$ cat config.mk
export PLATFORM = asap7
export DESIGN_NAME = fetch_unit
export DESIGN_NICKNAME = d
export VERILOG_FILES = /design/src/rtl/core_pkg.sv /design/src/rtl/fetch_queue.sv /design/src/rtl/fetch_unit.sv
export SDC_FILE = /design/constraint.sdc
export NUM_CORES = 1
export LEC_CHECK = 0
export BUFFER_PORTS_ARGS = -buffer_cell BUFx2_ASAP7_75t_R
export CORE_ASPECT_RATIO = 1.4
export CORE_MARGIN = 1
export CORE_UTILIZATION = 29
export CORNER = TC
export DETAILED_ROUTE_END_ITERATION = 8
export MAX_ROUTING_LAYER = M5
export PLACE_DENSITY = 0.49
export SYNTH_ARGS = -nofsm -noshare
export SYNTH_HDL_FRONTEND = slang
export SYNTH_SLANG_ARGS = --single-unit
$ cat constraint.sdc
# times in ps, capacitances in fF
create_clock -name clk -period 745 [get_ports clk]
set_input_delay 37.25 -clock clk [delete_from_list [all_inputs] [get_ports clk]]
set_output_delay 37.25 -clock clk [all_outputs]
set_load 2 [all_outputs]
$ cat src/rtl/core_pkg.sv
// Shared fetch-path types and constants: XLEN, the NOP encoding presented
// while the instruction queue is empty, and the queue entry layout.
package core_pkg;

  localparam int XLEN = 32;
  localparam logic [XLEN-1:0] INST_NOP = 32'h0000_0013;

  typedef struct packed {
    logic [XLEN-1:0] inst;
    logic [XLEN-1:0] pc;
  } fetch_entry_t;

endpackage

$ cat src/rtl/fetch_queue.sv
// Synchronous in-order FIFO with flush. It holds fetched {inst, pc} entries and,
// with T set to a bare PC, also serves as the request tag FIFO.
module fetch_queue
  import core_pkg::*;
#(
  parameter int  DEPTH = 4,
  parameter type T     = fetch_entry_t,
  localparam int CW    = $clog2(DEPTH + 1)
) (
  input  logic          clk,
  input  logic          rst,
  input  logic          push,
  input  T              push_data,
  input  logic          pop,
  input  logic          flush,
  output T              head,
  output logic [CW-1:0] count,
  output logic          full,
  output logic          empty
);

  localparam int PW = (DEPTH > 1) ? $clog2(DEPTH) : 1;

  T              mem [DEPTH];
  logic [PW-1:0] rd_ptr_q, rd_ptr_d;
  logic [PW-1:0] wr_ptr_q, wr_ptr_d;
  logic [CW-1:0] count_q, count_d;
  logic          do_push, do_pop;

  // Explicit wrap, so DEPTH does not have to be a power of two.
  function automatic logic [PW-1:0] ptr_inc(input logic [PW-1:0] p);
    return (p == PW'(DEPTH - 1)) ? '0 : p + PW'(1);
  endfunction

  assign full  = (count_q == CW'(DEPTH));
  assign empty = (count_q == '0);
  assign count = count_q;
  assign head  = mem[rd_ptr_q];

  always_comb begin
    // NOTE: every always_comb output gets a default first, so no path can infer a latch.
    rd_ptr_d = rd_ptr_q;
    wr_ptr_d = wr_ptr_q;
    count_d  = count_q;
    do_push  = push && !full;
    do_pop   = pop && !empty;
    if (flush) begin
      rd_ptr_d = '0;
      wr_ptr_d = '0;
      count_d  = '0;
    end else begin
      if (do_pop)  rd_ptr_d = ptr_inc(rd_ptr_q);
      if (do_push) wr_ptr_d = ptr_inc(wr_ptr_q);
      count_d = count_q + CW'(do_push) - CW'(do_pop);
    end
  end

  // NOTE: sequential state updates use non-blocking assignments only.
  always_ff @(posedge clk) begin
    if (rst) begin
      rd_ptr_q <= '0;
      wr_ptr_q <= '0;
      count_q  <= '0;
    end else begin
      rd_ptr_q <= rd_ptr_d;
      wr_ptr_q <= wr_ptr_d;
      count_q  <= count_d;
    end
  end

  // NOTE: storage is deliberately not reset; count_q alone decides which slots are valid.
  always_ff @(posedge clk) begin
    if (do_push && !flush) mem[wr_ptr_q] <= push_data;
  end

endmodule

$ cat src/rtl/fetch_unit.sv
// Instruction fetch stage: PC, credit-limited imem requests, in-order queue to the
// decoder. Define FETCH_PERF_CNT_EN to add the perf_fetched/perf_stall counters.
module fetch_unit
  import core_pkg::*;
#(
  parameter logic [XLEN-1:0] RESET_PC = 32'h0000_0000,
  parameter int              QDEPTH   = 4,
  parameter int              MAX_OUT  = 2
) (
  input  logic            clk,
  input  logic            rst,
  output logic            imem_req_valid,
  input  logic            imem_req_ready,
  output logic [XLEN-1:0] imem_addr,
  input  logic            imem_rsp_valid,
  input  logic [XLEN-1:0] imem_rsp_data,
  input  logic            redirect_valid,
  input  logic [XLEN-1:0] redirect_pc,
  output logic [XLEN-1:0] inst,
  output logic [XLEN-1:0] inst_pc,
  output logic            inst_valid,
  input  logic            nxt
`ifdef FETCH_PERF_CNT_EN
  ,
  output logic [XLEN-1:0] perf_fetched,
  output logic [XLEN-1:0] perf_stall
`endif
);

  localparam int QCW = $clog2(QDEPTH + 1);
  localparam int OCW = $clog2(MAX_OUT + 1);

  logic [XLEN-1:0] pc_q, pc_d;
  logic [XLEN-1:0] disc_q, disc_d;

  fetch_entry_t    q_head, q_push_data;
  logic            q_push, q_pop, q_full, q_empty;
  logic [QCW-1:0]  q_count;

  logic [XLEN-1:0] tag_head;
  logic            tag_push, tag_pop, tag_full, tag_empty;
  logic [OCW-1:0]  out_cnt;

  logic            credit_ok, req_accept, rsp_drop, rsp_live;

  // Outstanding count is the tag FIFO occupancy: one tag per accepted, unanswered request.
  always_comb begin
    credit_ok      = (32'(q_count) + 32'(out_cnt)) < 32'(QDEPTH);
    imem_req_valid = !rst && !redirect_valid && credit_ok && !tag_full;
    req_accept     = imem_req_valid && imem_req_ready;
    rsp_drop       = imem_rsp_valid && (disc_q != '0);
    rsp_live       = imem_rsp_valid && (disc_q == '0) && !tag_empty;

    inst_valid  = !rst && !q_empty;
    q_pop       = inst_valid && nxt && !redirect_valid;
    q_push      = rsp_live && !redirect_valid && !q_full;
    q_push_data = '{inst: imem_rsp_data, pc: tag_head};
    tag_push    = req_accept;
    tag_pop     = rsp_live && !redirect_valid;

    pc_d   = pc_q;
    disc_d = disc_q;
    if (redirect_valid) begin
      // Everything still in flight becomes junk, minus a response consumed this cycle.
      pc_d   = redirect_pc & ~32'h3;
      disc_d = disc_q + 32'(out_cnt) - 32'(rsp_drop || rsp_live);
    end else begin
      if (req_accept) pc_d = pc_q + 32'd4;
      if (rsp_drop)   disc_d = disc_q - 32'd1;
    end

    imem_addr = pc_q;
    inst      = inst_valid ? q_head.inst : INST_NOP;
    inst_pc   = inst_valid ? q_head.pc : '0;
  end

  always_ff @(posedge clk) begin
    if (rst) begin
      pc_q   <= RESET_PC;
      disc_q <= '0;
    end else begin
      pc_q   <= pc_d;
      disc_q <= disc_d;
    end
  end

  fetch_queue #(.DEPTH(QDEPTH), .T(fetch_entry_t)) u_inst_q (
    .clk       (clk),
    .rst       (rst),
    .push      (q_push),
    .push_data (q_push_data),
    .pop       (q_pop),
    .flush     (redirect_valid),
    .head      (q_head),
    .count     (q_count),
    .full      (q_full),
    .empty     (q_empty)
  );

  fetch_queue #(.DEPTH(MAX_OUT), .T(logic [XLEN-1:0])) u_tag_q (
    .clk       (clk),
    .rst       (rst),
    .push      (tag_push),
    .push_data (pc_q),
    .pop       (tag_pop),
    .flush     (redirect_valid),
    .head      (tag_head),
    .count     (out_cnt),
    .full      (tag_full),
    .empty     (tag_empty)
  );

  // A response with nothing outstanding and nothing to discard is a memory protocol error.
  always_ff @(posedge clk) begin
    if (!rst && imem_rsp_valid) assert (disc_q != '0 || !tag_empty);
  end

`ifdef FETCH_PERF_CNT_EN
  logic [XLEN-1:0] perf_fetched_q, perf_fetched_d;
  logic [XLEN-1:0] perf_stall_q, perf_stall_d;

  always_comb begin
    perf_fetched_d = perf_fetched_q;
    perf_stall_d   = perf_stall_q;
    if (q_push && perf_fetched_q != '1)              perf_fetched_d = perf_fetched_q + 32'd1;
    if (!inst_valid && !rst && perf_stall_q != '1)   perf_stall_d   = perf_stall_q + 32'd1;
  end

  always_ff @(posedge clk) begin
    if (rst) begin
      perf_fetched_q <= '0;
      perf_stall_q   <= '0;
    end else begin
      perf_fetched_q <= perf_fetched_d;
      perf_stall_q   <= perf_stall_d;
    end
  end

  assign perf_fetched = perf_fetched_q;
  assign perf_stall   = perf_stall_q;
`endif

endmodule
$ cat asap7_excerpts/config.mk
# Excerpt of asap7/config.mk
# The design's config.mk overrides what is set with ?=.
export DONT_USE_CELLS          = *x1p*_ASAP7* *xp*_ASAP7*
export DONT_USE_CELLS          += SDF* ICG*
export IO_PLACER_H             ?= M4
export IO_PLACER_V             ?= M5
export PLACE_DENSITY ?= 0.60
export MIN_ROUTING_LAYER       ?= M2
export MIN_CLK_ROUTING_LAYER   ?= M4
export MAX_ROUTING_LAYER       ?= M7
$ cat asap7_excerpts/tech.lef
# Excerpt of asap7/lef/asap7_tech_1x_201209.lef
LAYER M1
  TYPE ROUTING ;
  DIRECTION VERTICAL ;
  PITCH 0.036 ;
  WIDTH 0.018 ;
END M1
LAYER M2
  TYPE ROUTING ;
  DIRECTION HORIZONTAL ;
  WIDTH 0.018 ;
  PITCH 0.045 0.036 ;
END M2
LAYER M3
  TYPE ROUTING ;
  DIRECTION VERTICAL ;
  PITCH 0.036 ;
  WIDTH 0.018 ;
END M3
LAYER M4
  TYPE ROUTING ;
  DIRECTION HORIZONTAL ;
  PITCH 0.048 ;
  WIDTH 0.024 ;
END M4
LAYER M5
  TYPE ROUTING ;
  DIRECTION VERTICAL ;
  PITCH 0.048 ;
  WIDTH 0.024 ;
END M5
LAYER M6
  TYPE ROUTING ;
  DIRECTION HORIZONTAL ;
  PITCH 0.064 ;
  WIDTH 0.032 ;
END M6
LAYER M7
  TYPE ROUTING ;
  DIRECTION VERTICAL ;
  PITCH 0.064 ;
  WIDTH 0.032 ;
  TYPE ROUTING ;
  DIRECTION VERTICAL ;
END M7
# Excerpt of asap7/lef/asap7sc7p5t_28_R_1x_220121a.lef
SITE asap7sc7p5t
  CLASS CORE ;
  SIZE 0.054 BY 0.270 ;
END asap7sc7p5t
$ cat asap7_excerpts/setRC.tcl
# Excerpt of asap7/setRC.tcl
# kohm/um and fF/um, for estimates until the routed wires are extracted.
set_layer_rc -layer M2 -resistance 4.62311E-02 -capacitance 1.84542E-01
set_layer_rc -layer M3 -resistance 3.63251E-02 -capacitance 1.53955E-01
set_layer_rc -layer M4 -resistance 2.03083E-02 -capacitance 1.89434E-01
set_layer_rc -layer M5 -resistance 1.93005E-02 -capacitance 1.71593E-01
set_layer_rc -layer M6 -resistance 1.18619E-02 -capacitance 1.76146E-01
set_layer_rc -layer M7 -resistance 1.25311E-02 -capacitance 1.47030E-01
set_wire_rc -signal -resistance 3.23151E-02 -capacitance 1.73323E-01
set_wire_rc -clock -resistance 5.13971E-02 -capacitance 1.44549E-01
$ cat asap7_excerpts/cells.lib
/* An excerpt, not the whole library; the values are those that the flow read. Cells: for some kinds
   of gate, the type with the most instances after synthesis of run 1. Some cells of the worst setup
   path after synthesis of run 1 are included. Delay tables are given for some arcs of that path.
   Where several tables fit an arc's edges, the slowest sets its delay; tables that set no delay on
   this path are left out. Further tables are examples, with their first few index points only.
   Units and nominal conditions, the same in each file, are given once. Everything else is left out.
   */
/* asap7/lib/NLDM/asap7sc7p5t_AO_RVT_TT_nldm_211120.lib.gz */
library (asap7sc7p5t_AO_RVT_TT_nldm_211120) {
  delay_model : table_lookup;
  capacitive_load_unit (1,ff);
  leakage_power_unit : "1pW";
  time_unit : "1ps";
  voltage_unit : "1V";
  nom_temperature : 25;
  nom_voltage : 0.7;
  operating_conditions (PVT_0P7V_25C) {
    process : 1;
    temperature : 25;
    voltage : 0.7;
  }
  lu_table_template (delay_template_7x7_x1) {
    variable_1 : input_net_transition;
    variable_2 : total_output_net_capacitance;
  }
  cell (AOI22x1_ASAP7_75t_R) {
    area : 0.1458;
    pin (Y) {
      direction : output;
      function : "(!A1 * !B1) + (!A1 * !B2) + (!A2 * !B1) + (!A2 * !B2)";
      max_capacitance : 46.08;
      timing () {
        related_pin : "B1";
        timing_sense : negative_unate;
        timing_type : combinational;
        when : "(!A1 * A2 * B2)";
        cell_rise (delay_template_7x7_x1) {
          index_1 ("5, 10, 20, 40, 80, 160, 320");
          index_2 ("0.72, 1.44, 2.88, 5.76, 11.52, 23.04, 46.08");
          values ( \
            "12.5369, 15.367, 20.9742, 32.1341, 54.4161, 98.921, 187.872", \
            "13.9653, 16.807, 22.4304, 33.6163, 55.8895, 100.389, 189.344", \
            "16.6124, 19.5234, 25.144, 36.3666, 58.6701, 103.122, 192.072", \
            "20.7776, 24.1448, 30.409, 41.6455, 64.0026, 108.611, 197.509", \
            "26.5023, 30.847, 38.2892, 51.5829, 74.8938, 119.463, 208.368", \
            "34.5226, 40.1649, 49.9238, 66.4103, 93.8982, 141.114, 230.361", \
            "46.2066, 53.2686, 66.1141, 87.4171, 121.917, 178.42, 273.676" \
          );
        }
      }
    }
    pin (A1) {
      direction : input;
      capacitance : 1.07125;
    }
    pin (A2) {
      direction : input;
      capacitance : 1.20547;
    }
    pin (B1) {
      direction : input;
      capacitance : 0.977455;
    }
    pin (B2) {
      direction : input;
      capacitance : 1.12135;
    }
  }
}
/* asap7/lib/NLDM/asap7sc7p5t_INVBUF_RVT_TT_nldm_220122.lib.gz */
library (asap7sc7p5t_INVBUF_RVT_TT_nldm_211120) {
  cell (INVx1_ASAP7_75t_R) {
    area : 0.04374;
    leakage_power () {
      value : 51.1588;
    }
    pin (Y) {
      direction : output;
      function : "!A";
      max_capacitance : 46.08;
    }
    pin (A) {
      direction : input;
      capacitance : 0.619928;
    }
  }
}
/* asap7/lib/NLDM/asap7sc7p5t_OA_RVT_TT_nldm_211120.lib.gz */
library (asap7sc7p5t_OA_RVT_TT_nldm_211120) {
  power_lut_template (power_template_7x7_x1) {
    variable_1 : input_transition_time;
    variable_2 : total_output_net_capacitance;
  }
  cell (OA21x2_ASAP7_75t_R) {
    area : 0.10206;
    leakage_power () {
      value : 177.822;
    }
    pin (Y) {
      direction : output;
      function : "(A1 * B) + (A2 * B)";
      max_capacitance : 92.16;
      internal_power () {
        related_pin : "B";
        when : "(!A1 * A2)";
        rise_power (power_template_7x7_x1) {
          index_1 ("5, 10");
          index_2 ("1.44, 2.88");
          values ( \
            "0.171632, 0.179926", \
            "0.167973, 0.176017" \
          );
        }
      }
    }
    pin (A1) {
      direction : input;
      capacitance : 0.554684;
    }
    pin (A2) {
      direction : input;
      capacitance : 0.584891;
    }
    pin (B) {
      direction : input;
      capacitance : 0.572654;
    }
  }
}
/* asap7/lib/NLDM/asap7sc7p5t_SEQ_RVT_TT_nldm_220123.lib */
library (asap7sc7p5t_SEQ_RVT_TT_nldm_220123) {
  power_lut_template (passive_power_template_7x1) {
    variable_1 : input_transition_time;
  }
  cell (DFFHQNx1_ASAP7_75t_R) {
    area : 0.2916;
    leakage_power () {
      value : 229.737;
    }
    pin (QN) {
      direction : output;
      function : "IQN";
      max_capacitance : 46.08;
    }
    pin (CLK) {
      direction : input;
      capacitance : 0.474736;
      internal_power () {
        when : "(!D * !QN)";
        fall_power (passive_power_template_7x1) {
          index_1 ("5, 10, 20");
          values ( \
            "0.573837, 0.570405, 0.564506" \
          );
        }
      }
    }
    pin (D) {
      direction : input;
      capacitance : 0.558822;
    }
    ff (IQN,IQNN) {
      clocked_on : "CLK";
      next_state : "!D";
    }
  }
}
/* asap7/lib/NLDM/asap7sc7p5t_SIMPLE_RVT_TT_nldm_211120.lib.gz */
library (asap7sc7p5t_SIMPLE_RVT_TT_nldm_211120) {
  lu_table_template (delay_template_7x7_x1) {
    variable_1 : input_net_transition;
    variable_2 : total_output_net_capacitance;
  }
  cell (AND3x1_ASAP7_75t_R) {
    area : 0.08748;
    pin (Y) {
      direction : output;
      function : "(A * B * C)";
      max_capacitance : 46.08;
      timing () {
        related_pin : "A";
        timing_sense : positive_unate;
        timing_type : combinational;
        cell_rise (delay_template_7x7_x1) {
          index_1 ("5, 10, 20, 40, 80, 160, 320");
          index_2 ("0.72, 1.44, 2.88, 5.76, 11.52, 23.04, 46.08");
          values ( \
            "21.9032, 25.6856, 32.1542, 43.9193, 66.7778, 112.209, 202.934", \
            "23.199, 27.0287, 33.423, 45.264, 68.1175, 113.545, 204.27", \
            "26.0651, 29.7847, 36.242, 48.0587, 70.9473, 116.391, 207.117", \
            "30.938, 34.7693, 41.3084, 53.1461, 75.9972, 121.454, 212.187", \
            "37.527, 41.366, 47.9587, 60.032, 83.1851, 128.678, 219.423", \
            "46.8281, 50.8046, 57.4809, 69.4922, 92.6312, 138.593, 229.408", \
            "59.5596, 63.9331, 70.9588, 83.0421, 106.127, 151.84, 243.007" \
          );
        }
      }
    }
    pin (A) {
      direction : input;
      capacitance : 0.589755;
    }
    pin (B) {
      direction : input;
      capacitance : 0.553015;
    }
    pin (C) {
      direction : input;
      capacitance : 0.55229;
    }
  }
  cell (NAND2x1_ASAP7_75t_R) {
    area : 0.08748;
    leakage_power () {
      value : 91.2355;
    }
    pin (Y) {
      direction : output;
      function : "(!A) + (!B)";
      max_capacitance : 46.08;
    }
    pin (A) {
      direction : input;
      capacitance : 0.990183;
    }
    pin (B) {
      direction : input;
      capacitance : 0.990331;
    }
  }
}
-- After elaboration in Yosys (flattened, before gate mapping)
Memory sizes are Yosys's and may differ from the RTL's. A register that Yosys moved wholly into a read port is not among the register bits.
Index checks and enable logic that the tools add are counted.
- memory bits (writable): 320
- register bits after elaboration: 75
- output and inout bits: 98
- memories kept: 2
- memories (memory ; depth ; width ; rd ports ; clocked after memory_dff ; write ports ; line ; source):
    u_inst_q.mem ; 4 ; 64 ; 1 ; 1 ; 1 ; fetch_queue.sv:24 ; T mem [DEPTH];
    u_tag_q.mem ; 2 ; 32 ; 1 ; 1 ; 1 ; fetch_queue.sv:24 ;
- order comparisons: 1
- reduce and logical (&&, ||, !) cells: 32
- $add $sub $neg: 13
- equality and inequality tests: 4
- mux-type cells: 18
- operator list (cell ; number):
    32-bit 2-to-1 mux ; 6
    32-bit by 2-bit adder with 32-bit output ; 1
    32-bit by 3-bit adder with 32-bit output (second input constant) ; 1
    32-bit zero test ; 1
    32-bit nonzero test ; 1
    32-bit by 1-bit subtractor with 32-bit output ; 1
    32-bit by 1-bit subtractor with 32-bit output (second input constant) ; 1
    1-bit logical AND ; 18
    1-bit 2-to-1 mux ; 8
    2-bit 2-to-1 mux ; 4
    2-bit equality test (second input constant) ; 3
    1-bit zero test ; 6
    2-bit by 1-bit adder with 2-bit output (second input constant) ; 2
    3-bit by 2-bit adder with 4-bit output ; 1
    4-bit by 3-bit less-than comparator with 1-bit output (second input constant) ; 1
    2-bit nonzero test ; 2
    3-bit by 1-bit adder with 3-bit output ; 1
    3-bit equality test (second input constant) ; 1
    3-bit zero test ; 1
    3-bit by 1-bit subtractor with 3-bit output ; 1
    1-bit adder (second input constant) ; 2
    2-bit by 1-bit adder with 2-bit output ; 1
    2-bit zero test ; 1
    2-bit OR reduction ; 1
    other kinds (2) ; 2

-- Depth between registers and ports, before layout
Gate-level depths: netlist of run 1.
- depth after elaboration: 9
- mapped depth: 16

-- Modules after synthesis
From an unflattened synthesis of run 1, not the netlist that was laid out.
- cells, all modules: 2609
- area, all modules: 315.890 um^2
- modules (own cells, without submodules) (module ; cells each ; instances ; area an instance (um^2) ; seq. area each (um^2)):
    fetch_queue at u_inst_q ; 1391 ; 1 ; 178.007 ; 77.274
    fetch_unit ; 837 ; 1 ; 91.781 ; 18.079
    fetch_queue at u_tag_q ; 381 ; 1 ; 46.102 ; 20.120

-- Worst setup path after synthesis of run 1
Ideal clock, no wire load.
- path type: flip-flop to flip-flop
- from: register disc_q[2]
- to: register disc_q[28]
- setup time: 20.4 ps
- data required time: 724.6 ps
- period minus slack after synthesis: 591.3 ps
- cell stages (with the launch flop): 17
- path slack: 153.7 ps
- arrival time: 570.9 ps
- buffers on the path: 1
- path through: DFFHQNx1 > BUFx2 > AND3x1 > AND5x1 > AND2x2 > AND4x1 > AO21x1 > FAx1 > AND2x2 > OA21x2 > OA31x2 > OA211x2 > OA31x2 > OA21x2 > AOI22x1 > AND4x1 > AO221x1
- longest elaborated chain between the ends: 6
- RTL lines (item ; line ; source):
    start: declaration ; fetch_unit.sv:34 ; logic [XLEN-1:0] disc_q, disc_d;
    start signal: assignment ; fetch_unit.sv:83 ; disc_q <= disc_d;
    parallel branches: the longest is 6 deep, another holds 32-bit by 2-bit adder with 32-bit output ; - ;
Several ways; the timed one is not identified. The select of a mux whose other input is x is not followed.
A chain may end at the register's enable or synchronous reset.

-- Worst setup path in the final report of run 1
- from: register disc_q[4]
- to: register disc_q[28]
Same word-level chain as after synthesis.

-- Cells and area after synthesis of run 1, for the excerpt's cell types
- instances and area (library cell ; number ; area (um^2)):
    NAND2x1 ; 470 ; 41.116
    OA21x2 ; 454 ; 46.335
    DFFHQNx1 ; 384 ; 111.974
    INVx1 ; 253 ; 11.066
    AND3x1 ; 58 ; 5.074
    AOI22x1 ; 2 ; 0.292
    types not in the excerpt (29) ; 833 ; 86.066
    total ; 2454 ; 301.923

-- Cell delays on the worst setup path before layout of run 1
Ideal clock, no wire load.
- path type: flip-flop to flip-flop
- launch clock arrival: 0.0 ps
- arc by arc (library cell ; timing arc ; edges ; input slew (ps) ; fanout ; load capacitance (fF) ; arc delay (ps)):
    DFFHQNx1 ; CLK to QN ; rise to rise ; 0.0 ; 1 ; 0.53 ; 43.9
    BUFx2 ; A to Y ; rise to rise ; 16.1 ; 8 ; 5.46 ; 29.7
    AND3x1 ; A to Y ; rise to rise ; 27.7 ; 6 ; 3.55 ; 40.9
    AND5x1 ; E to Y ; rise to rise ; 36.7 ; 8 ; 5.10 ; 62.6
    AND2x2 ; B to Y ; rise to rise ; 53.7 ; 6 ; 3.31 ; 36.1
    AND4x1 ; C to Y ; rise to rise ; 20.8 ; 2 ; 1.83 ; 38.1
    AO21x1 ; A2 to Y ; rise to rise ; 24.1 ; 1 ; 2.00 ; 27.7
    FAx1 ; B to CON ; rise to fall ; 22.1 ; 5 ; 3.94 ; 39.9
    AND2x2 ; B to Y ; fall to fall ; 64.5 ; 1 ; 0.58 ; 34.4
    OA21x2 ; A2 to Y ; fall to fall ; 9.4 ; 2 ; 1.46 ; 25.0
    OA31x2 ; A2 to Y ; fall to fall ; 11.5 ; 6 ; 3.79 ; 30.9
    OA211x2 ; A1 to Y ; fall to fall ; 21.2 ; 2 ; 1.58 ; 35.9
    OA31x2 ; A3 to Y ; fall to fall ; 16.1 ; 2 ; 1.11 ; 25.8
    OA21x2 ; A1 to Y ; fall to fall ; 12.5 ; 3 ; 2.90 ; 29.3
    AOI22x1 ; B1 to Y ; fall to rise ; 16.3 ; 2 ; 1.54 ; 18.9
    AND4x1 ; C to Y ; rise to rise ; 27.5 ; 1 ; 0.48 ; 31.8
    AO221x1 ; C to Y ; rise to rise ; 12.7 ; 1 ; 0.56 ; 19.7
- arrival time: 570.9 ps
- data required time: 724.6 ps
- path slack: 153.7 ps

==> run_results.csv, run 1 <==
group,metric,value,unit
logic_synthesis,netlist_area,301.9,um^2
cts,insertion_delay,96,ps
global_route,grt_max_degree,81,
timing,maxSlewViolCount,0,
logic_synthesis,synth_area_per_cell,0.1230,um^2
cts,cts_buffer_depth,3,
detailed_routing,routed_wirelength,7002,um
placement,io_buffers,161,
cts,cts_hold_buf,179,
detailed_routing,dr.first_iter.drc_count,378,
timing,period_needed,630.4,ps
timing,max_slew_margin,22.85,%
finish,area_growth_syn_to_layout,11.65,%
floorplanning,ioPinCount,168,
critical_path,path_max_fanout,13,
timing,setup_viol,0,
detailed_routing,wire_per_inst,2.303,um
pwr,powerDensity,5542,nW/um^2
finish,drive_gt1_share,43.95,%
cts,postCtsSetupBuffers,0,
critical_path,required,820,ps
finish,layout.nets,2743,
critical_path,slowest_delay,51,ps
cts,clk_pin_slew,18,ps
floorplanning,die-width,29.27,um
logic_synthesis,yosysTopAreaCell,"DFFHQNx1",
hold_path,hp-start,"redirect_pc[14]",
logic_synthesis,synth_area_leaders,"DFFHQNx1 (37%), OA21x2 (15%), NAND2x1 (14%), OA211x2 (5.5%), BUFx2 (4.7%)",
logic_synthesis,synth_ff_type,"DFFHQNx1",
detailed_routing,drcViolationCount,0,
placement,place_congestion,0.5969,
critical_path,crit_buf_inv,1,
floorplanning,num_rows,141,
detailed_routing,viasPerCell,7.078,
floorplanning,dieHeight,40.18,um
logic_synthesis,yosysUniqueCellTypes,35,
pwr,p_comb_share,35.5,%
outcome,status,"complete, no violations",
floorplanning,start_util,29.14,%
finish,multiInputGateArea,164.5,um^2
logic_synthesis,ys_ff_latch,384,
critical_path,critPathLaunch,"disc_q[4]",
flow_run,timing.max_cap.violations,0,
cts,htree_levels,1,
floorplanning,fp.coreArea,1036,um^2
cts,cts_tree,"done",
finish,antenna_cells,0,
global_route,grt_pass1_wl,10740,um
critical_path,critPathArrivalTime,706,ps
pwr,p_seq_share,39.8,%
cts,numCtsBuffers,23,
logic_synthesis,yosysWarnings,1,
logic_synthesis,synthCells,2454,
global_route,grt_usage,9.088,%
critical_path,r2r-start,"disc_q[4]",
floorplanning,dieArea,1176,um^2
global_route,grt_pass1_vias,19910,
global_route,grt_overflow,0,
timing,grt_setup_unrepaired,"false",
critical_path,end_kind,"flip-flop",
timing,setup_ws,114.6,ps
critical_path,worstSetupPathType,"flip-flop to flip-flop",
critical_path,crit_chain,"BUFx3, AND3x1, AND5x1, AND2x2, AND4x1, AO21x1, FAx1, AND2x2, OA21x2, OA31x2, OA211x2, OA31x2, OA21x2, AOI22x1, AND4x1, AO221x1",
cts,cts_root_buf,"BUFx8",
finish,seq_area,112.0,um^2
finish,fillers,4787,
pwr,switchingPower,592.2,uW
pwr,internal-power,1.276,mW
placement,post-dp-hpwl,4601,um
critical_path,r2r_setup_slack,115,ps
hold_path,hold_path_class,"primary input to flip-flop",
logic_synthesis,synth_top_area_share,37.09,%
timing,fmax,1586,MHz
critical_path,cpLargestDelayFamily,"simple AND/OR/NAND/NOR gates",
critical_path,cpMaxStageDelayCell,"DFFHQNx1",
timing,worstMarginPinSlew,246.9,ps
cts,clock-sinks,384,
detailed_routing,ant_nets,0,
critical_path,cp-start-kind,"flip-flop",
placement,post-place-ws,124.3,ps
finish,finish.utilization,32.53,%
pwr,leakagePower,307.0,nW
pwr,switching_share,31.70,%
cts,postCtsResizedCells,0,
pwr,vdd_drop_max,0.002945,V
timing,final.setup.tns,0,ps
detailed_routing,vias,21520,
timing,fin_skew,10.99,ps
pwr,pwr-share-clk,24.7,%
logic_synthesis,async_reset_ff_share,0,%
detailed_routing,drt_pass1_iterations,5,
timing,fin_crit_sh,84.62,%
logic_synthesis,seq_area_frac_synth,37.09,%
timing,hold_viol_final,0,
kinds of logic after synthesis:
kind of cell	after synthesis	share of synthesized area [%]
xor gates and xnor gates	62	3.298
AOI/OAI and AO/OA	762	27.22
adders and majority gates	1	0.06761
and+or+nand+nor	795	23.91
other	1	0.01449
buffers and inverters	449	8.403
DFF	384	37.09
state kept, by name (all words and copies together) (netlist names), named ones only:
| register | cells |
|---|---|
| u_tag_q.mem | 60 |
| u_inst_q.mem | 248 |
| u_tag_q.wr_ptr_q | 1 |
| imem_addr | 30 |
| u_tag_q.rd_ptr_q | 1 |
| disc_q | 32 |
| u_tag_q.count | 2 |
| u_inst_q.wr_ptr_q | 2 |
| u_inst_q.rd_ptr_q | 2 |
| u_inst_q.count | 3 |
layer usage:
metal / global-route usage [%] / wire length (um) / vias up
M1: - / - / 8664
M2: 17.20 / 3018 / 11970
M3: 14.66 / 3447 / 813
M4: 1.081 / 454 / 73
M5: 0.7808 / 81 / 0
M6: - / 0 / 0
M7: - / 0 / -
cells in the mapped netlist, types with 12 or more instances:
cell / count
AO21x1: 66
BUFx2: 195
OAI21x1: 24
AND2x2: 64
NOR2x1: 31
AND3x1: 58
OA21x2: 454
AOI21x1: 12
OR3x1: 69
NAND2x1: 470
AND5x1: 14
AND4x1: 30
OR4x1: 12
OR5x1: 13
DFFHQNx1: 384
OR2x2: 17
XNOR2x2: 51
AO32x1: 29
OA211x2: 142
INVx1: 253
final cells by class:
type / instances / share of cell area (%)
clock buffer: 32 / 2.448
clock inverter: 8 / 0.3330
inverter: 253 / 3.292
multi-input combinational: 1620 / 48.81
sequential: 384 / 33.24
tap: 353 / 3.054
tie: 4 / 0.05190
timing repair buffer: 386 / 8.776
worst reg2reg max path, stage by stage, from the launching register on:
cell      delay (ps)
DFFHQNx1          51
BUFx3             34
AND3x1            51
AND5x1            50
AND2x2            31
AND4x1            43
AO21x1            30
FAx1              46
AND2x2            38
OA21x2            26
OA31x2            34
OA211x2           40
OA31x2            28
OA21x2            32
AOI22x1           22
AND4x1            33
AO221x1           20
path summary, 6_finish.rpt:
| path | to | cells past startpoint |
|---|---|---|
| worst max-delay path | disc_q[28] | 16 |
| worst min-delay path | imem_addr[14] | 5 |
| worst max register to register | disc_q[28] | 16 |
| worst min register to register | flip-flop | 2 |
cells in the final DEF, fill, tap and decap left out, types with 3 or more instances in the layout:
master	count
NOR3x1	8
BUFx10	7
OR4x1	12
NOR2x1	31
AO32x1	29
INVx1	251
OR2x2	17
OA31x2	9
AO221x1	5
OR3x1	69
OA211x2	142
AND3x1	58
NAND2x1	470
OA21x2	454
BUFx3	32
OR5x1	13
AOI211x1	5
AND5x1	14
TIELOx1	4
AND4x1	30
AND2x2	64
AOI21x1	12
AO22x1	10
INVx3	5
OAI21x1	24
BUFx4f	3
BUFx2	345
BUFx8	3
XNOR2x2	51
AO21x1	66
DFFHQNx1	381
XOR2x2	10
NAND3x1	9
BUFx16f	20
BUFx6f	8
through the flow:
| stage | instance area, um^2 | power, mW | hold slack [ps] | std cells |
|---|---|---|---|---|
| floorplan | 302.1 | 1.333 | 44.21 | 2457 |
| global placement | 314.4 | 1.407 | 61.11 | 2818 |
| detailed placement | 314.4 | 1.409 | 61.56 | 2818 |
| CTS | 336.9 | 1.880 | 0.02263 | 3037 |
| global route | 337.1 | 1.930 | 3.004 | 3040 |
| finish | 337.1 | 1.868 | 9.597 | 3040 |
power by group through the flow:
stage	sequential, mW	combinational [mW]	clock [mW]
floorplan	0.746	0.587	0
global placement	0.763	0.644	0
detailed placement	0.763	0.646	0
CTS	0.744	0.663	0.473
global route	0.746	0.693	0.490
finish	0.744	0.664	0.461
Power figures use the tool's default switching activity.
==> run 2, diff against run 1 <==
Settings changed: PLACE_DENSITY 0.49 to 0.51.
Clock period 745 ps to 560 ps, I/O delays scaled along.
==> run_results.csv, run 2 (same netlist as run 1, synthesis figures left out) <==
group,metric,value,unit
timing,setup_viol,0,
global_route,grt_overflow,0,
floorplanning,ioPinCount,168,
flow_run,timing.max_cap.violations,0,
floorplanning,dieHeight,40.18,um
finish,multiInputGateArea,165.0,um^2
detailed_routing,ant_nets,0,
timing,fmax,1818,MHz
cts,htree_levels,1,
finish,area_growth_syn_to_layout,13.38,%
global_route,grt_pass1_vias,20480,
finish,fillers,4835,
critical_path,critPathArrivalTime,629,ps
timing,setup_ws,9.842,ps
outcome,status,"complete, no violations",
floorplanning,dieArea,1176,um^2
cts,clk_pin_slew,18,ps
hold_path,hold_path_class,"primary input to flip-flop",
global_route,grt_max_degree,153,
finish,antenna_cells,0,
finish,seq_area,112.0,um^2
timing,fin_skew,12.24,ps
placement,place_congestion,0.6284,
finish,drive_gt1_share,45.25,%
finish,reg.largest.list,"u_inst_q.mem x248, u_tag_q.mem x60, disc_q x32",
timing,final.setup.tns,0,ps
timing,max_slew_margin,25.90,%
pwr,powerDensity,7457,nW/um^2
critical_path,path_max_fanout,5,
floorplanning,num_rows,141,
finish,finish.utilization,33.04,%
floorplanning,fp.coreArea,1036,um^2
critical_path,worstSetupPathType,"flip-flop to flip-flop",
finish,largest-register,"u_inst_q.mem",
finish,layout.nets,2799,
placement,post-dp-hpwl,4595,um
timing,grt_setup_unrepaired,"false",
cts,numCtsBuffers,23,
detailed_routing,wire_per_inst,2.312,um
critical_path,timing.rr.end,"disc_q[28]",
floorplanning,start_util,29.14,%
critical_path,required,639,ps
critical_path,end_kind,"flip-flop",
timing,period_needed,550.2,ps
critical_path,cp-start-kind,"flip-flop",
detailed_routing,routed_wirelength,7163,um
cts,cts_tree,"done",
hold_path,hold_path_depth,5,
pwr,vdd_drop_max,0.004544,V
critical_path,r2r_setup_slack,10,ps
detailed_routing,dr.first_iter.drc_count,387,
hold_path,hp-start,"imem_rsp_valid",
finish,layout_commonest_cell,"NAND2x1",
critical_path,r2r-start,"disc_q[3]",
detailed_routing,drcViolationCount,0,
finish,largest_register_ffs,248,
timing,hold_viol_final,0,
placement,io_buffers,161,
cts,cts_root_buf,"BUFx8",
floorplanning,die-width,29.27,um
global_route,grt_pass1_wl,10970,um
cts,insertion_delay,98,ps
cts,clock-sinks,384,
finish,final_cell_mix,"NAND2x1 (470), OA21x2 (454), DFFHQNx1 (381), BUFx2 (379), INVx1 (251)",
pwr,finalPower,2.553,mW
pwr,leakagePower,314.8,nW
timing,fin_crit_sh,98.24,%
timing,worstMarginPinSlew,237.1,ps
detailed_routing,drt_pass1_iterations,3,
placement,post-place-ws,10.20,ps
detailed_routing,vias,21940,
timing,maxSlewViolCount,0,
cts,cts_buffer_depth,3,
global_route,grt_usage,9.284,%
critical_path,r2r_cells,15,
detailed_routing,viasPerCell,7.082,
## run 2: timing repair
| action | CTS | global route |
|---|---|---|
| setup buffers | 0 | 2 |
| setup endpoints to repair | 0 | 4 |
| hold buffers | 213 | 0 |
| resized for setup | 0 | 1 |
| hold endpoints to repair | 169 | 0 |
## run 2: layer usage
layer | routed length, um | part of all wire [%] | track usage (%) | up-vias
M1 | - | - | - | 8779
M2 | 2999 | 42 | 17.30 | 12120
M3 | 3482 | 49 | 14.83 | 952
M4 | 556 | 7.8 | 1.357 | 86
M5 | 125 | 1.7 | 1.039 | 0
M6 | 0 | 0 | - | 0
M7 | 0 | 0 | - | -
## run 2: power breakdown
group | switching [mW] | internal [mW]
sequential | 0.0504 | 0.915
clock | 0.301 | 0.332
combinational | 0.456 | 0.498
## run 2: stage by stage
stage               cells  cell area [um^2]  hold WS, ps
finish               3098             342.3        6.528
global route         3098             342.3       0.5984
CTS                  3095             341.7       0.2896
detailed placement   2840             316.7        52.12
global placement     2840             316.7        52.47
floorplan            2457             302.5        34.96
## run 2: cell type report
cell class	instances	share of cell area, %
Clock buffer	34	2.551
Tap cell	353	3.007
Multi-Input combinational cell	1620	48.19
Timing Repair Buffer	442	10.01
Sequential cell	384	32.73
Tie cell	4	0.05111
Inverter	253	3.241
Clock inverter	8	0.2215
## run 2: worst max path at each step
stage                         start         end  depth (start not counted)
after detailed placement  disc_q[4]  disc_q[22]                         15
after global placement    disc_q[4]  disc_q[22]                         15
final                     disc_q[3]  disc_q[28]                         15
after CTS                 disc_q[3]  disc_q[28]                         15
after floorplan           disc_q[2]  disc_q[28]                         16
after global routing      disc_q[3]  disc_q[28]                         15
## run 2: critical path, stage by stage, from the launching register on
cell      delay, ps
DFFHQNx1         57
AND3x4           31
AND5x2           45
AND2x4           23
AND4x2           40
AO21x1           28
FAx1             42
AND2x2           36
OA21x2           26
OA31x2           31
OA211x2          37
OA31x2           27
OA21x2           31
AOI22x1          20
AND4x1           33
AO221x1          21
==> run 3, diff against run 2 <==
Settings changed: CELL_PAD_IN_SITES_DETAIL_PLACEMENT from default to 1, CELL_PAD_IN_SITES_GLOBAL_PLACEMENT from default to 2, CORE_UTILIZATION 29 to 36, PLACE_DENSITY 0.51 to 0.81.
==> run_results.csv, run 3 (same netlist as run 1, synthesis figures left out) <==
group,metric,value,unit
global_route,grt_usage,11.64,%
floorplanning,start_util,36.36,%
finish,instances_no_fill,2991,
timing,whs,4.978,ps
detailed_routing,routed_wirelength,7230,um
cts,clk_pin_slew,17,ps
cts,cts_buffer_depth,3,
detailed_routing,drcViolationCount,0,
cts,clock-sinks,384,
cts,htree_levels,1,
pwr,internal-power,1.736,mW
pwr,leakagePower,315.1,nW
pwr,powerDensity,7492,nW/um^2
timing,hold_viol_final,0,
finish,layout.nets,2794,
finish,largest_register_ffs,248,
pwr,p_seq_share,38.0,%
floorplanning,dieArea,960.1,um^2
critical_path,critPathLaunch,"disc_q[3]",
pwr,vdd_drop_max,0.003165,V
critical_path,slowest_delay,57,ps
pwr,switching_share,31.65,%
pwr,pwr-share-clk,24.4,%
detailed_routing,viasPerCell,7.318,
critical_path,required,635,ps
timing,fin_skew,11.08,ps
critical_path,cpMaxStageDelayCell,"DFFHQNx1",
placement,dp.cells,2747,
pwr,p_comb_share,37.6,%
timing,setup_viol,0,
finish,antenna_cells,0,
finish,drive_gt1_share,45.09,%
detailed_routing,vias,21890,
cts,cts_tree,"done",
critical_path,end_kind,"flip-flop",
timing,worstMarginPinSlew,223.9,ps
pwr,switchingPower,804.1,uW
placement,io_buffers,161,
floorplanning,dieHeight,36.27,um
detailed_routing,drt_pass1_iterations,4,
finish,largest-register,"u_inst_q.mem",
pwr,finalPower,2.540,mW
outcome,status,"complete, no violations",
timing,grt_setup_unrepaired,"true",
critical_path,cp-start-kind,"flip-flop",
finish,final_cell_mix,"NAND2x1 (470), OA21x2 (454), DFFHQNx1 (381), BUFx2 (367), INVx1 (251)",
critical_path,path_max_fanout,6,
floorplanning,die-width,26.48,um
floorplanning,num_rows,126,
global_route,grt_pass1_wl,11360,um
critical_path,r2r_setup_slack,12,ps
critical_path,crit_chain,"AND3x4, AND5x2, AND2x4, AND4x1, AO21x1, FAx1, AND2x2, OA21x2, OA31x2, OA211x2, OA31x2, OA21x2, OAI21x1, AND4x1, AO221x1",
cts,insertion_delay,95,ps
timing,period_needed,547.6,ps
global_route,grt_pass1_vias,21870,
timing,final.setup.tns,0,ps
global_route,grt_overflow,0,
placement,place_congestion,0.6046,
global_route,grt_max_degree,75,
detailed_routing,dr.first_iter.drc_count,434,
finish,layout_commonest_cell,"NAND2x1",
timing,fin_crit_sh,97.79,%
detailed_routing,wire_per_inst,2.417,um
finish,finish.utilization,40.83,%
critical_path,critPathArrivalTime,623,ps
timing,maxSlewViolCount,0,
detailed_routing,ant_nets,0,
finish,area_growth_syn_to_layout,12.30,%
critical_path,worstSetupPathType,"flip-flop to flip-flop",
timing,fmax,1826,MHz
cts,cts_root_buf,"BUFx8",
critical_path,r2r_cells,15,
hold_path,hold_path_class,"primary input to flip-flop",
critical_path,timing.rr.end,"disc_q[28]",
flow_run,timing.max_cap.violations,0,
critical_path,r2r-start,"disc_q[3]",
cts,numCtsBuffers,22,
timing,max_slew_margin,30.04,%
finish,reg.largest.list,"u_inst_q.mem x248, u_tag_q.mem x60, disc_q x32",
floorplanning,ioPinCount,168,
placement,post-dp-hpwl,4854,um
critical_path,crit_end,"disc_q[28]",
floorplanning,fp.coreArea,830.4,um^2
hold_path,hold_path_depth,5,
[run 3: power by group through the flow]
stage	clock, mW	sequential [mW]	combinational, mW
after floorplan	0	0.993	0.785
after global placement	0	0.990	0.912
after detailed placement	0	0.992	0.922
after CTS	0.631	0.966	0.948
after global routing	0.653	0.968	0.997
final	0.620	0.965	0.955
[run 3: layout make-up]
| type | count | area [um^2] |
|---|---|---|
| clock inverters | 6 | 0.8456 |
| tie cells | 4 | 0.1750 |
| fillers | 5109 | 491.3 |
| well taps | 252 | 7.348 |
| inverters | 253 | 11.10 |
| clock buffers | 34 | 8.588 |
| multi-input cells | 1620 | 164.9 |
| flip-flops and latches | 384 | 112.0 |
| repair buffers | 438 | 34.03 |
[run 3: repair_timing]
action                                  in CTS  in global routing
resized for setup                            0                  0
endpoints found under the setup margin       0                  2
hold buffers                               201                  0
setup buffers                                0                  3
hold endpoints to repair                   168                  0
[run 3: per-layer routing]
layer / share of wire, % / global-route usage (%) / up-vias / routed length [um]
M5: 2.2 / 1.457 / 0 / 159
M4: 5.2 / 1.254 / 109 / 375
M2: 40 / 19.92 / 12330 / 2906
M3: 52 / 20.28 / 684 / 3788
M7: 0 / - / - / 0
M1: - / - / 8767 / -
M6: 0 / - / 0 / 0
[run 3: worst min-delay path by stage]
stage                    end            start  slack, ps
6_report       imem_addr[28]  redirect_pc[28]          5
5_1_grt        imem_addr[28]  redirect_pc[28]        0.5
4_1_cts        imem_addr[21]  redirect_pc[21]        0.1
3_5_place_dp   imem_addr[11]  redirect_pc[11]         52
3_3_place_gp   imem_addr[11]  redirect_pc[11]         52
2_1_floorplan  imem_addr[10]  redirect_pc[10]         35
[run 3: worst max-delay path: cells and delay by family, from the launching register on]
kind | cells | cell delay [ps]
AOI/OAI and AO/OA | 8 | 222
adders and majority gates | 1 | 41
DFF | 1 | 57
and+or+nand+nor | 6 | 205
[run 3: stage by stage]
stage	worst slack [ps]	cell area (um^2)
after floorplan	3.564	302.5
after global placement	15.88	314.7
after detailed placement	8.913	314.7
after CTS	2.701	338.8
after global routing	-0.8563	339.1
final	12.39	339.1
